## src/rtl/lag_window_if.sv

```systemverilog
// Scratch-memory bus and start/done handshake between the lag-window engine and its host.
// master is the engine side; slave is the memory/sequencer side.
interface lag_window_if;
  logic        start;
  logic        done;
  logic [31:0] memOut;
  logic [11:0] readRequested;
  logic [11:0] writeRequested;
  logic [31:0] memIn;
  logic        memWrite;

  modport master (
    input  start,
    input  memOut,
    output done,
    output readRequested,
    output writeRequested,
    output memIn,
    output memWrite
  );

  modport slave (
    output start,
    output memOut,
    input  done,
    input  readRequested,
    input  writeRequested,
    input  memIn,
    input  memWrite
  );
endinterface

```

## src/rtl/lag_window.sv

```systemverilog
// G.729 lag window: r'[0]=r[0], r'[k]=Mpy_32(r[k], lag[k-1]) for k=1..10,
// streamed word by word over the single-port scratch-memory bus.
//
// state   | meaning
// S_IDLE  | waiting for start
// S_RD    | read address SRC_BASE+i presented
// S_LATCH | memory word captured into r
// S_MUL1  | three partial products registered
// S_MUL2  | saturated sum registered as write data
// S_WR    | one-cycle write to DST_BASE+i
// S_DONE  | frame complete, done high until next start
module lag_window #(
  parameter logic [11:0] SRC_BASE = 12'h100,
  parameter logic [11:0] DST_BASE = 12'h180
) (
  input  logic         clk,
  input  logic         reset,
  lag_window_if.master bus
);

  typedef enum logic [2:0] {
    S_IDLE, S_RD, S_LATCH, S_MUL1, S_MUL2, S_WR, S_DONE
  } state_t;

  state_t      state, state_n;
  logic [3:0]  idx, idx_n;
  logic [31:1] r_q;
  logic [31:0] p0_q;
  logic [15:0] m1_q, m2_q;

  logic [11:0] rd_addr, wr_addr;
  logic [31:0] wr_data;
  logic        wr_en, done_q;

  logic [3:0]         rom_idx;
  logic [15:0]        coef_h, coef_l;
  logic signed [31:0] hi_x, lo_x, ch_x, cl_x;
  logic signed [31:0] prod_hh, prod_hl, prod_lh;
  logic [31:0]        p0_c, sum1_c, sum2_c;
  logic [15:0]        m1_c, m2_c;

  function automatic logic [15:0] rom_h(input logic [3:0] j);
    case (j)
      4'd0:    rom_h = 16'd32728;
      4'd1:    rom_h = 16'd32619;
      4'd2:    rom_h = 16'd32438;
      4'd3:    rom_h = 16'd32187;
      4'd4:    rom_h = 16'd31867;
      4'd5:    rom_h = 16'd31480;
      4'd6:    rom_h = 16'd31029;
      4'd7:    rom_h = 16'd30517;
      4'd8:    rom_h = 16'd29946;
      4'd9:    rom_h = 16'd29321;
      default: rom_h = 16'd0;
    endcase
  endfunction

  function automatic logic [15:0] rom_l(input logic [3:0] j);
    case (j)
      4'd0:    rom_l = 16'd11904;
      4'd1:    rom_l = 16'd17280;
      4'd2:    rom_l = 16'd30720;
      4'd3:    rom_l = 16'd25856;
      4'd4:    rom_l = 16'd24192;
      4'd5:    rom_l = 16'd28992;
      4'd6:    rom_l = 16'd24384;
      4'd7:    rom_l = 16'd7360;
      4'd8:    rom_l = 16'd19520;
      4'd9:    rom_l = 16'd14784;
      default: rom_l = 16'd0;
    endcase
  endfunction

  // Overflow shows up as disagreement between the two top bits of a 33-bit sum.
  function automatic logic [31:0] sat32(input logic signed [32:0] v);
    if (v[32] != v[31]) sat32 = v[32] ? 32'h8000_0000 : 32'h7FFF_FFFF;
    else                sat32 = v[31:0];
  endfunction

  function automatic logic [15:0] sat16(input logic signed [31:0] v);
    if (v > 32'sd32767)       sat16 = 16'h7FFF;
    else if (v < -32'sd32768) sat16 = 16'h8000;
    else                      sat16 = v[15:0];
  endfunction

  // Window entries are all below 32768, so they are positive as 16-bit signed.
  always_comb begin
    rom_idx = idx - 4'd1;
    coef_h  = rom_h(rom_idx);
    coef_l  = rom_l(rom_idx);
    hi_x    = {{16{r_q[31]}}, r_q[31:16]};
    lo_x    = {17'd0, r_q[15:1]};
    ch_x    = {16'd0, coef_h};
    cl_x    = {16'd0, coef_l};
    prod_hh = hi_x * ch_x;
    prod_hl = hi_x * cl_x;
    prod_lh = lo_x * ch_x;
    p0_c    = sat32({prod_hh, 1'b0});
    m1_c    = sat16(prod_hl >>> 15);
    m2_c    = sat16(prod_lh >>> 15);
    sum1_c  = sat32($signed({p0_q[31], p0_q}) + $signed({{16{m1_q[15]}}, m1_q, 1'b0}));
    sum2_c  = sat32($signed({sum1_c[31], sum1_c}) + $signed({{16{m2_q[15]}}, m2_q, 1'b0}));
  end

  always_comb begin
    state_n = state;
    idx_n   = idx;
    case (state)
      S_IDLE:  if (bus.start) begin state_n = S_RD; idx_n = 4'd0; end
      S_RD:    state_n = S_LATCH;
      S_LATCH: state_n = (idx == 4'd0) ? S_WR : S_MUL1;
      S_MUL1:  state_n = S_MUL2;
      S_MUL2:  state_n = S_WR;
      S_WR: begin
        if (idx == 4'd10) state_n = S_DONE;
        else begin
          state_n = S_RD;
          idx_n   = idx + 4'd1;
        end
      end
      S_DONE:  if (bus.start) begin state_n = S_RD; idx_n = 4'd0; end
      default: state_n = S_IDLE;
    endcase
  end

  always_ff @(posedge clk or posedge reset) begin
    if (reset) begin
      state   <= S_IDLE;
      idx     <= 4'd0;
      r_q     <= '0;
      p0_q    <= '0;
      m1_q    <= '0;
      m2_q    <= '0;
      rd_addr <= '0;
      wr_addr <= '0;
      wr_data <= '0;
      wr_en   <= 1'b0;
      done_q  <= 1'b0;
    end else begin
      state <= state_n;
      idx   <= idx_n;
      if (state == S_LATCH) r_q <= bus.memOut[31:1];
      if (state == S_MUL1) begin
        p0_q <= p0_c;
        m1_q <= m1_c;
        m2_q <= m2_c;
      end
      if (state_n == S_RD) rd_addr <= SRC_BASE + {8'd0, idx_n};
      // Write strobe, address and data live only for the WR cycle; r[0] bypasses the multiplier.
      wr_en   <= (state_n == S_WR);
      wr_addr <= (state_n == S_WR) ? DST_BASE + {8'd0, idx} : 12'd0;
      if (state_n == S_WR) wr_data <= (state == S_LATCH) ? bus.memOut : sum2_c;
      else                 wr_data <= 32'd0;
      done_q <= (state_n == S_DONE);
    end
  end

  assign bus.readRequested  = rd_addr;
  assign bus.writeRequested = wr_addr;
  assign bus.memIn          = wr_data;
  assign bus.memWrite       = wr_en;
  assign bus.done           = done_q;

endmodule
```

## src/flat_wrapper.sv

```systemverilog
// flat-port wrapper written by rule: the top's interface ports become plain ports
module lag_window_flat 
#(
  parameter logic [11:0] SRC_BASE = 12'h100,
  parameter logic [11:0] DST_BASE = 12'h180
)
  (clk, reset, bus_start, bus_memOut, bus_done, bus_readRequested, bus_writeRequested, bus_memIn, bus_memWrite);
  lag_window_if bus_i ();
  input  logic clk;
  input  logic reset;
  input wire logic [$bits(bus_i.start)-1:0] bus_start;
  input wire logic [$bits(bus_i.memOut)-1:0] bus_memOut;
  output wire logic [$bits(bus_i.done)-1:0] bus_done;
  output wire logic [$bits(bus_i.readRequested)-1:0] bus_readRequested;
  output wire logic [$bits(bus_i.writeRequested)-1:0] bus_writeRequested;
  output wire logic [$bits(bus_i.memIn)-1:0] bus_memIn;
  output wire logic [$bits(bus_i.memWrite)-1:0] bus_memWrite;
  assign bus_i.start = bus_start;
  assign bus_i.memOut = bus_memOut;
  assign bus_done = bus_i.done;
  assign bus_readRequested = bus_i.readRequested;
  assign bus_writeRequested = bus_i.writeRequested;
  assign bus_memIn = bus_i.memIn;
  assign bus_memWrite = bus_i.memWrite;
  lag_window #(.SRC_BASE(SRC_BASE), .DST_BASE(DST_BASE)) u_core (.clk(clk), .reset(reset), .bus(bus_i));
endmodule
```

## config.mk

```make
export PLATFORM = ihp-sg13g2
export DESIGN_NAME = lag_window_flat
export DESIGN_NICKNAME = d
export VERILOG_FILES = /design/src/rtl/lag_window_if.sv /design/src/rtl/lag_window.sv /design/src/flat_wrapper.sv
export SDC_FILE = /design/constraint.sdc
export NUM_CORES = 2
export LEC_CHECK = 0
export BUFFER_PORTS_ARGS = -buffer_cell sg13g2_buf_2
export CAP_MARGIN = 20
export CELL_PAD_IN_SITES_DETAIL_PLACEMENT = 1
export CELL_PAD_IN_SITES_GLOBAL_PLACEMENT = 2
export CORE_MARGIN = 25
export CORE_UTILIZATION = 44
export CTS_BUF_LIST = sg13g2_buf_4
export CTS_CLUSTER_SIZE = 8
export DETAILED_ROUTE_END_ITERATION = 12
export PLACE_DENSITY = 0.91
export SYNTH_ARGS = -nofsm -noshare
export SYNTH_HDL_FRONTEND = slang
export SYNTH_SLANG_ARGS = --single-unit
```

## constraint.sdc

```tcl
create_clock -name clk -period 11.9 [get_ports clk]
set_input_delay 2.38 -clock clk [delete_from_list [all_inputs] [get_ports clk]]
set_output_delay 2.38 -clock clk [all_outputs]
set_load 0.02 [all_outputs]
```

### Yosys cells after proc, flatten, opt, wreduce, memory -nomap -nowiden

Memories as Yosys holds them, arrays and structs flattened.
Cells that the tools add are included.

* $add $sub $neg: 6
* order comparisons: 4
* mux-type cells: 20
* equality and inequality tests: 13
* reductions and logical operators: 3
* multiply operators: 3

Operator list (count)
* two-way mux 32 bit: 8
* adder 32 x 17 -> 33 bit: 2
* multiplier 16 x 17 -> 32 bit: 2
* two-way mux 16 bit: 4
* greater-than comparator 17 x 16 -> 1 bit, second input constant: 2
* less-than comparator 17 x 16 -> 1 bit, second input constant: 2
* multiplier 15 x 16 -> 31 bit: 1
* adder 9 x 4 -> 10 bit, first input constant: 2
* one-hot mux 3 bit (6 select lines): 1
* equality test 3 bit, second input constant: 5
* two-way mux 12 bit: 1
* two-way mux 3 bit: 3
* two-way mux 4 bit: 2
* one-hot mux 4 bit (2 select lines): 1
* equality test 3 x 1 -> 1 bit, second input constant: 2
* equality test 3 x 2 -> 1 bit, second input constant: 2
* adder 4 x 1 -> 4 bit, second input constant: 1
* equality test 4 bit, second input constant: 1
* logical NOT 4 bit: 1
* subtractor 4 x 1 -> 4 bit, second input constant: 1
* logical NOT 3 bit: 1
* inequality test 1 bit: 3
* OR reduction 2 bit: 1

* output and inout bits: 58
* bits in registers: 160
* ROM bits: 384
* memories: 2
* logic and storage cells: 62

Memory list
* (name not given): words 16, bits a word 15, rd ports 1, clocked after Yosys merged registers in 0, write ports 0, line lag_window.sv:43 `case (j)`
* (name not given): words 16, bits a word 9, rd ports 1, clocked after Yosys merged registers in 0, write ports 0, line lag_window.sv:59 `case (j)`

### Logic depth before layout (Yosys ltp)

* depth in word-level cells: 8
* mapped depth: 41
* depth with buffers taken out: 27

### Least setup slack after synthesis

OpenSTA, ideal clock, no wires.

* path type: reg2reg
* start: reg u_core.idx[3]
* end: reg u_core.p0_q[29]
* stages on the path, launching flop included: 39
* setup slack: 7716 ps
* buffers on the path: 13
* arrival time: 4058 ps
* path through: dfrbpq_1 > buf_8 > buf_8 > buf_8 > buf_8 > buf_8 > buf_8 > buf_8 > buf_8 > a221oi_1 > nand4_1 > o21ai_1 > xnor2_1 > xor2_1 > xnor2_1 > xnor2_1 > xor2_1 > buf_2 > [3 not listed] > and2_1 > buf_1 > nor2_1 > o21ai_1 > o21ai_1 > a221oi_1 > buf_2 > o21ai_1 > a21o_1 > buf_2 > xnor2_1 > buf_2 > xor2_1 > nor3_1 > a22oi_1 > a221oi_1 > xnor2_1 > o21ai_1

* word-level cells in the longest chain between the ends: 5
* elaborated cells between the ends (all ways): 6
* those cells by class: 1 x add/sub; 1 x mul; 1 x eq/ne; 2 x mux; 1 x memory

RTL lines
* from (decl): line lag_window.sv:26 `logic [3:0] idx, idx_n;`
* from (signal assigned): line lag_window.sv:141 `idx <= idx_n;`
* subtractor 4 x 1 -> 4 bit (*): line lag_window.sv:88 `rom_idx = idx - 4'd1;`
* memory (16 x 15 bit) (*)
* multiplier 16 x 17 -> 32 bit (*): line lag_window.sv:95 `prod_hh = hi_x * ch_x;`
* two-way mux 32 bit or inequality test 1 bit (tied branches): line lag_window.sv:76 `if (v[32] != v[31]) sat32 = v[32] ? 32'h8000_0000 : 32'h7FFF_FFFF;`
* two-way mux 32 bit (*): line lag_window.sv:76
* to (signal assigned): line lag_window.sv:144 `p0_q <= p0_c;`
* to (decl): line lag_window.sv:28 `logic [31:0] p0_q;`

Every way passes the cells marked *; elsewhere a longest branch is shown, timed or not.
A chain may end at the register's enable or synchronous reset.

### Worst setup path after layout

* start: reg u_core.idx[3]
* end: reg u_core.m2_q[12]

* word-level cells in the longest chain between the ends: 6
* elaborated cells between the ends (all ways): 7
* those cells by class: 1 x add/sub; 1 x mul; 2 x order compare; 2 x mux; 1 x memory

RTL lines
* subtractor 4 x 1 -> 4 bit (*): line lag_window.sv:88
* memory (16 x 15 bit) (*)
* multiplier 15 x 16 -> 31 bit (*): line lag_window.sv:97 `prod_lh = lo_x * ch_x;`
* less-than comparator 17 x 16 -> 1 bit: line lag_window.sv:82 `else if (v < -32'sd32768) sat16 = 16'h8000;`
* two-way mux 16 bit: line lag_window.sv:82
* two-way mux 16 bit (*): line lag_window.sv:81 `if (v > 32'sd32767) sat16 = 16'h7FFF;`
* to (signal assigned): line lag_window.sv:146 `m2_q <= m2_c;`
* to (decl): line lag_window.sv:29 `logic [15:0] m1_q, m2_q;`

Marked as above.

==> impl_metrics.env <==
export IMPL_status="finished with violations"
export IMPL_violations="fanout limit"
export IMPL_synthXorXnorAreaFrac_pct=18.3
export IMPL_cts_clk_slew_worst_paths_ps=50
export IMPL_root_buffer="buf_4"
export IMPL_tap_cells=0
export IMPL_hold_viol=0
export IMPL_final_layout_size_suffix_gt1_share_pct=2.34
export IMPL_drv_fanout=1
export IMPL_fmax_mhz=145
export IMPL_grt_max_degree=17
export IMPL_ctsResizeCount=0
export IMPL_min_period_ps=6890
export IMPL_syn_inst=6880
export IMPL_crit_required_ps=12230
export IMPL_hp_class="flop to flop"
export IMPL_tightest_slew_ps=1510
export IMPL_insertion_delay_ps=480
export IMPL_critPathArrivalTime_ps=7220
export IMPL_cts_buffers=49
export IMPL_clock_path_buffers=3
export IMPL_cts_htree_levels=5
export IMPL_gp_congestion=0.697
export IMPL_drt_iter0_drc=5543
export IMPL_max_stage_delay_ps=380
export IMPL_grt_overflow_total=0
export IMPL_cts_setup_buffers=0
export IMPL_synth_compound_area_share_pct=26.5
export IMPL_crit_path_top_delay_cell="a21oi_1"
export IMPL_via_per_inst=7.58
export IMPL_dieHeight_um=461
export IMPL_syn_avg_cell_area_um2=10.8
export IMPL_end_kind="flop"
export IMPL_yosysTopAreaCellShare_pct=12.7
export IMPL_routedWlPerCell_um=40.2
export IMPL_relSlewSlack_pct=39.8
export IMPL_antenna_left=0
export IMPL_grt_pass1_vias=47800
export IMPL_syn_to_final_growth_pct=-4.26
export IMPL_synthMuxAreaShare_pct=1.71
export IMPL_holdBufCountCts=0
export IMPL_wirelength_um=270000
export IMPL_rsz0062_at_grt="false"
export IMPL_fin_setup_tns_ps=0
export IMPL_setup_viol_count_final=0
export IMPL_cts_tree="built"
export IMPL_vias=50800
export IMPL_drt_pass1_iter_count=5
export IMPL_final_util_pct=42.4
export IMPL_finClkSkew_ps=34.5
export IMPL_grt_first_pass_wirelength_um=385000
export IMPL_drc_errors=0
export IMPL_slew_viol_final=0
export IMPL_rows=108
export IMPL_cts_sinks=142
export IMPL_critical_path_class="flop to flop"
export IMPL_seq_area_frac_synth_pct=9.38
export IMPL_ios=93
export IMPL_nets=6729
export IMPL_antenna_cells=0
export IMPL_yosys_area_share_simple_pct=30.9
export IMPL_initial_utilization_pct=44.3
export IMPL_ys_ff_latch=142
export IMPL_yosys_area_top_type="xnor2_1"
export IMPL_die_area_um2=212000
export IMPL_antenna_found_initial=2
export IMPL_ys_top_cells_by_area="xnor2_1 13%, o21ai_1 11%, dfrbpq_1 9.4%, nand2_1 8.4%, a21oi_1 6.6%"
export IMPL_port_buffers=79
export IMPL_period_share_pct=57.9
export IMPL_hold_ws_ps=299
export IMPL_dp_hpwl_um=227000
export IMPL_crit_fanout=8
export IMPL_yosysWarnings=1
export IMPL_die_w_um=461
export IMPL_start_kind="flop"
export IMPL_drv_cap=0
export IMPL_ys_flop_type="dfrbpq_1"
export IMPL_track_usage_pct=16.0
export IMPL_coreArea_um2=167000
export IMPL_ys_types=42
export IMPL_synth_comb_area_leader="simple AND/OR/NAND/NOR gates"
export IMPL_r2r_setup_slack_ps=5010
export IMPL_syn_area_um2=74200
==> cell usage in the layout (no fill, tap or decap), types with 68 or more instances in the layout <==
cell | netlist | final
nand2b_1 | 183 | 183
nand3_1 | 229 | 229
or2_1 | 124 | 124
nor3_1 | 129 | 129
nor2_1 | 586 | 586
a21oi_1 | 537 | 537
buf_2 | 214 | 79
nor2b_1 | 124 | 124
a221oi_1 | 126 | 126
nand2_1 | 863 | 863
and2_1 | 165 | 165
dfrbpq_1 | 142 | 142
xnor2_1 | 650 | 650
a21o_1 | 200 | 200
buf_1 | 529 | 579
a22oi_1 | 233 | 233
o21ai_1 | 859 | 859
xor2_1 | 284 | 284
inv_1 | 152 | 166
mux2_1 | 68 | 68
==> cell usage after synthesis (93+ instances only) <==
library cell and number:
a221oi_1 126, a21oi_1 537, a21o_1 200, nor2_1 586, a22oi_1 233, or2_1 124
buf_4 93, nor3_1 129, buf_1 529, nor2b_1 124, xnor2_1 650, dfrbpq_1 142
nand3_1 229, and2_1 165, buf_2 214, nand2_1 863, nand2b_1 183, inv_1 152
xor2_1 284, o21ai_1 859
==> area by class of cell <==
class,instances,area (µm²)
Inverter,158,875
Sequential cell,142,6960
Tie cell,13,94.3
Fill cell,13400,96300
Multi-Input combinational cell,5672,57400
Clock inverter,14,76.2
Timing Repair Buffer,658,4920
Clock buffer,49,711
==> per-stage QoR <==
step	setup slack [ps]	area (µm²)	cells
floorplan	6890	74300	6892
global placement	5510	70200	6643
detailed placement	5310	70200	6643
CTS	5260	71000	6706
global route	4600	71000	6706
finish	5010	71000	6706
==> flip-flops by register name (all words and copies together) (netlist names) <==
register,flops
u_core.bus.memIn,32
u_core.m2_q,15
u_core.state,3
u_core.bus.writeRequested,5
u_core.p0_q,30
u_core.bus.done,1
u_core.bus.readRequested,5
u_core.idx,4
u_core.m1_q,16
u_core.r_q,31
==> worst max-delay path, delay by kind of cell, from the launching register on <==
kind                      cells  cell delay (ps)
DFF                           1              290
buffers and inverters         7             1490
and+or+nand+nor               9             1700
xor gates and xnor gates      4              810
AOI/OAI and AO/OA            13             2420
==> worst paths after layout <==
| kind | end | cells past startpoint | startpoint |
|---|---|---|---|
| setup / recovery | u_core.m2_q[12] | 33 | u_core.idx[3] |
| hold / removal | u_core.bus.readRequested[2] | 2 | u_core.bus.readRequested[2] |
| setup reg to reg | u_core.m2_q[12] | 33 | u_core.idx[3] |
| hold reg to reg | u_core.bus.readRequested[2] | 2 | u_core.bus.readRequested[2] |
| max in group asynchronous | u_core.m2_q[0] | 7 | reset |
| min in group asynchronous | u_core.bus.memIn[31] | 2 | reset |
==> metal layers <==
metal / wire length, µm / vias up / GRT usage [%]
Metal2: 112000 / 23900 / 35.7
Metal5: 5860 / - / 0.778
Metal4: 33900 / 425 / 2.90
Metal3: 119000 / 3666 / 25.7
Metal1: - / 22800 / -
==> cells by family (layout without fill, tap and decap cells) <==
family,Yosys count,count (layout)
xor gates and xnor gates,934,934
AOI/OAI and AO/OA,1962,1962
DFF,142,142
and+or+nand+nor,2707,2707
buffers and inverters,1065,879
other,1,13
muxes,69,69
Power is not shown: default switching activity piles up to over one toggle a cycle in this logic, so the estimate is an artifact.
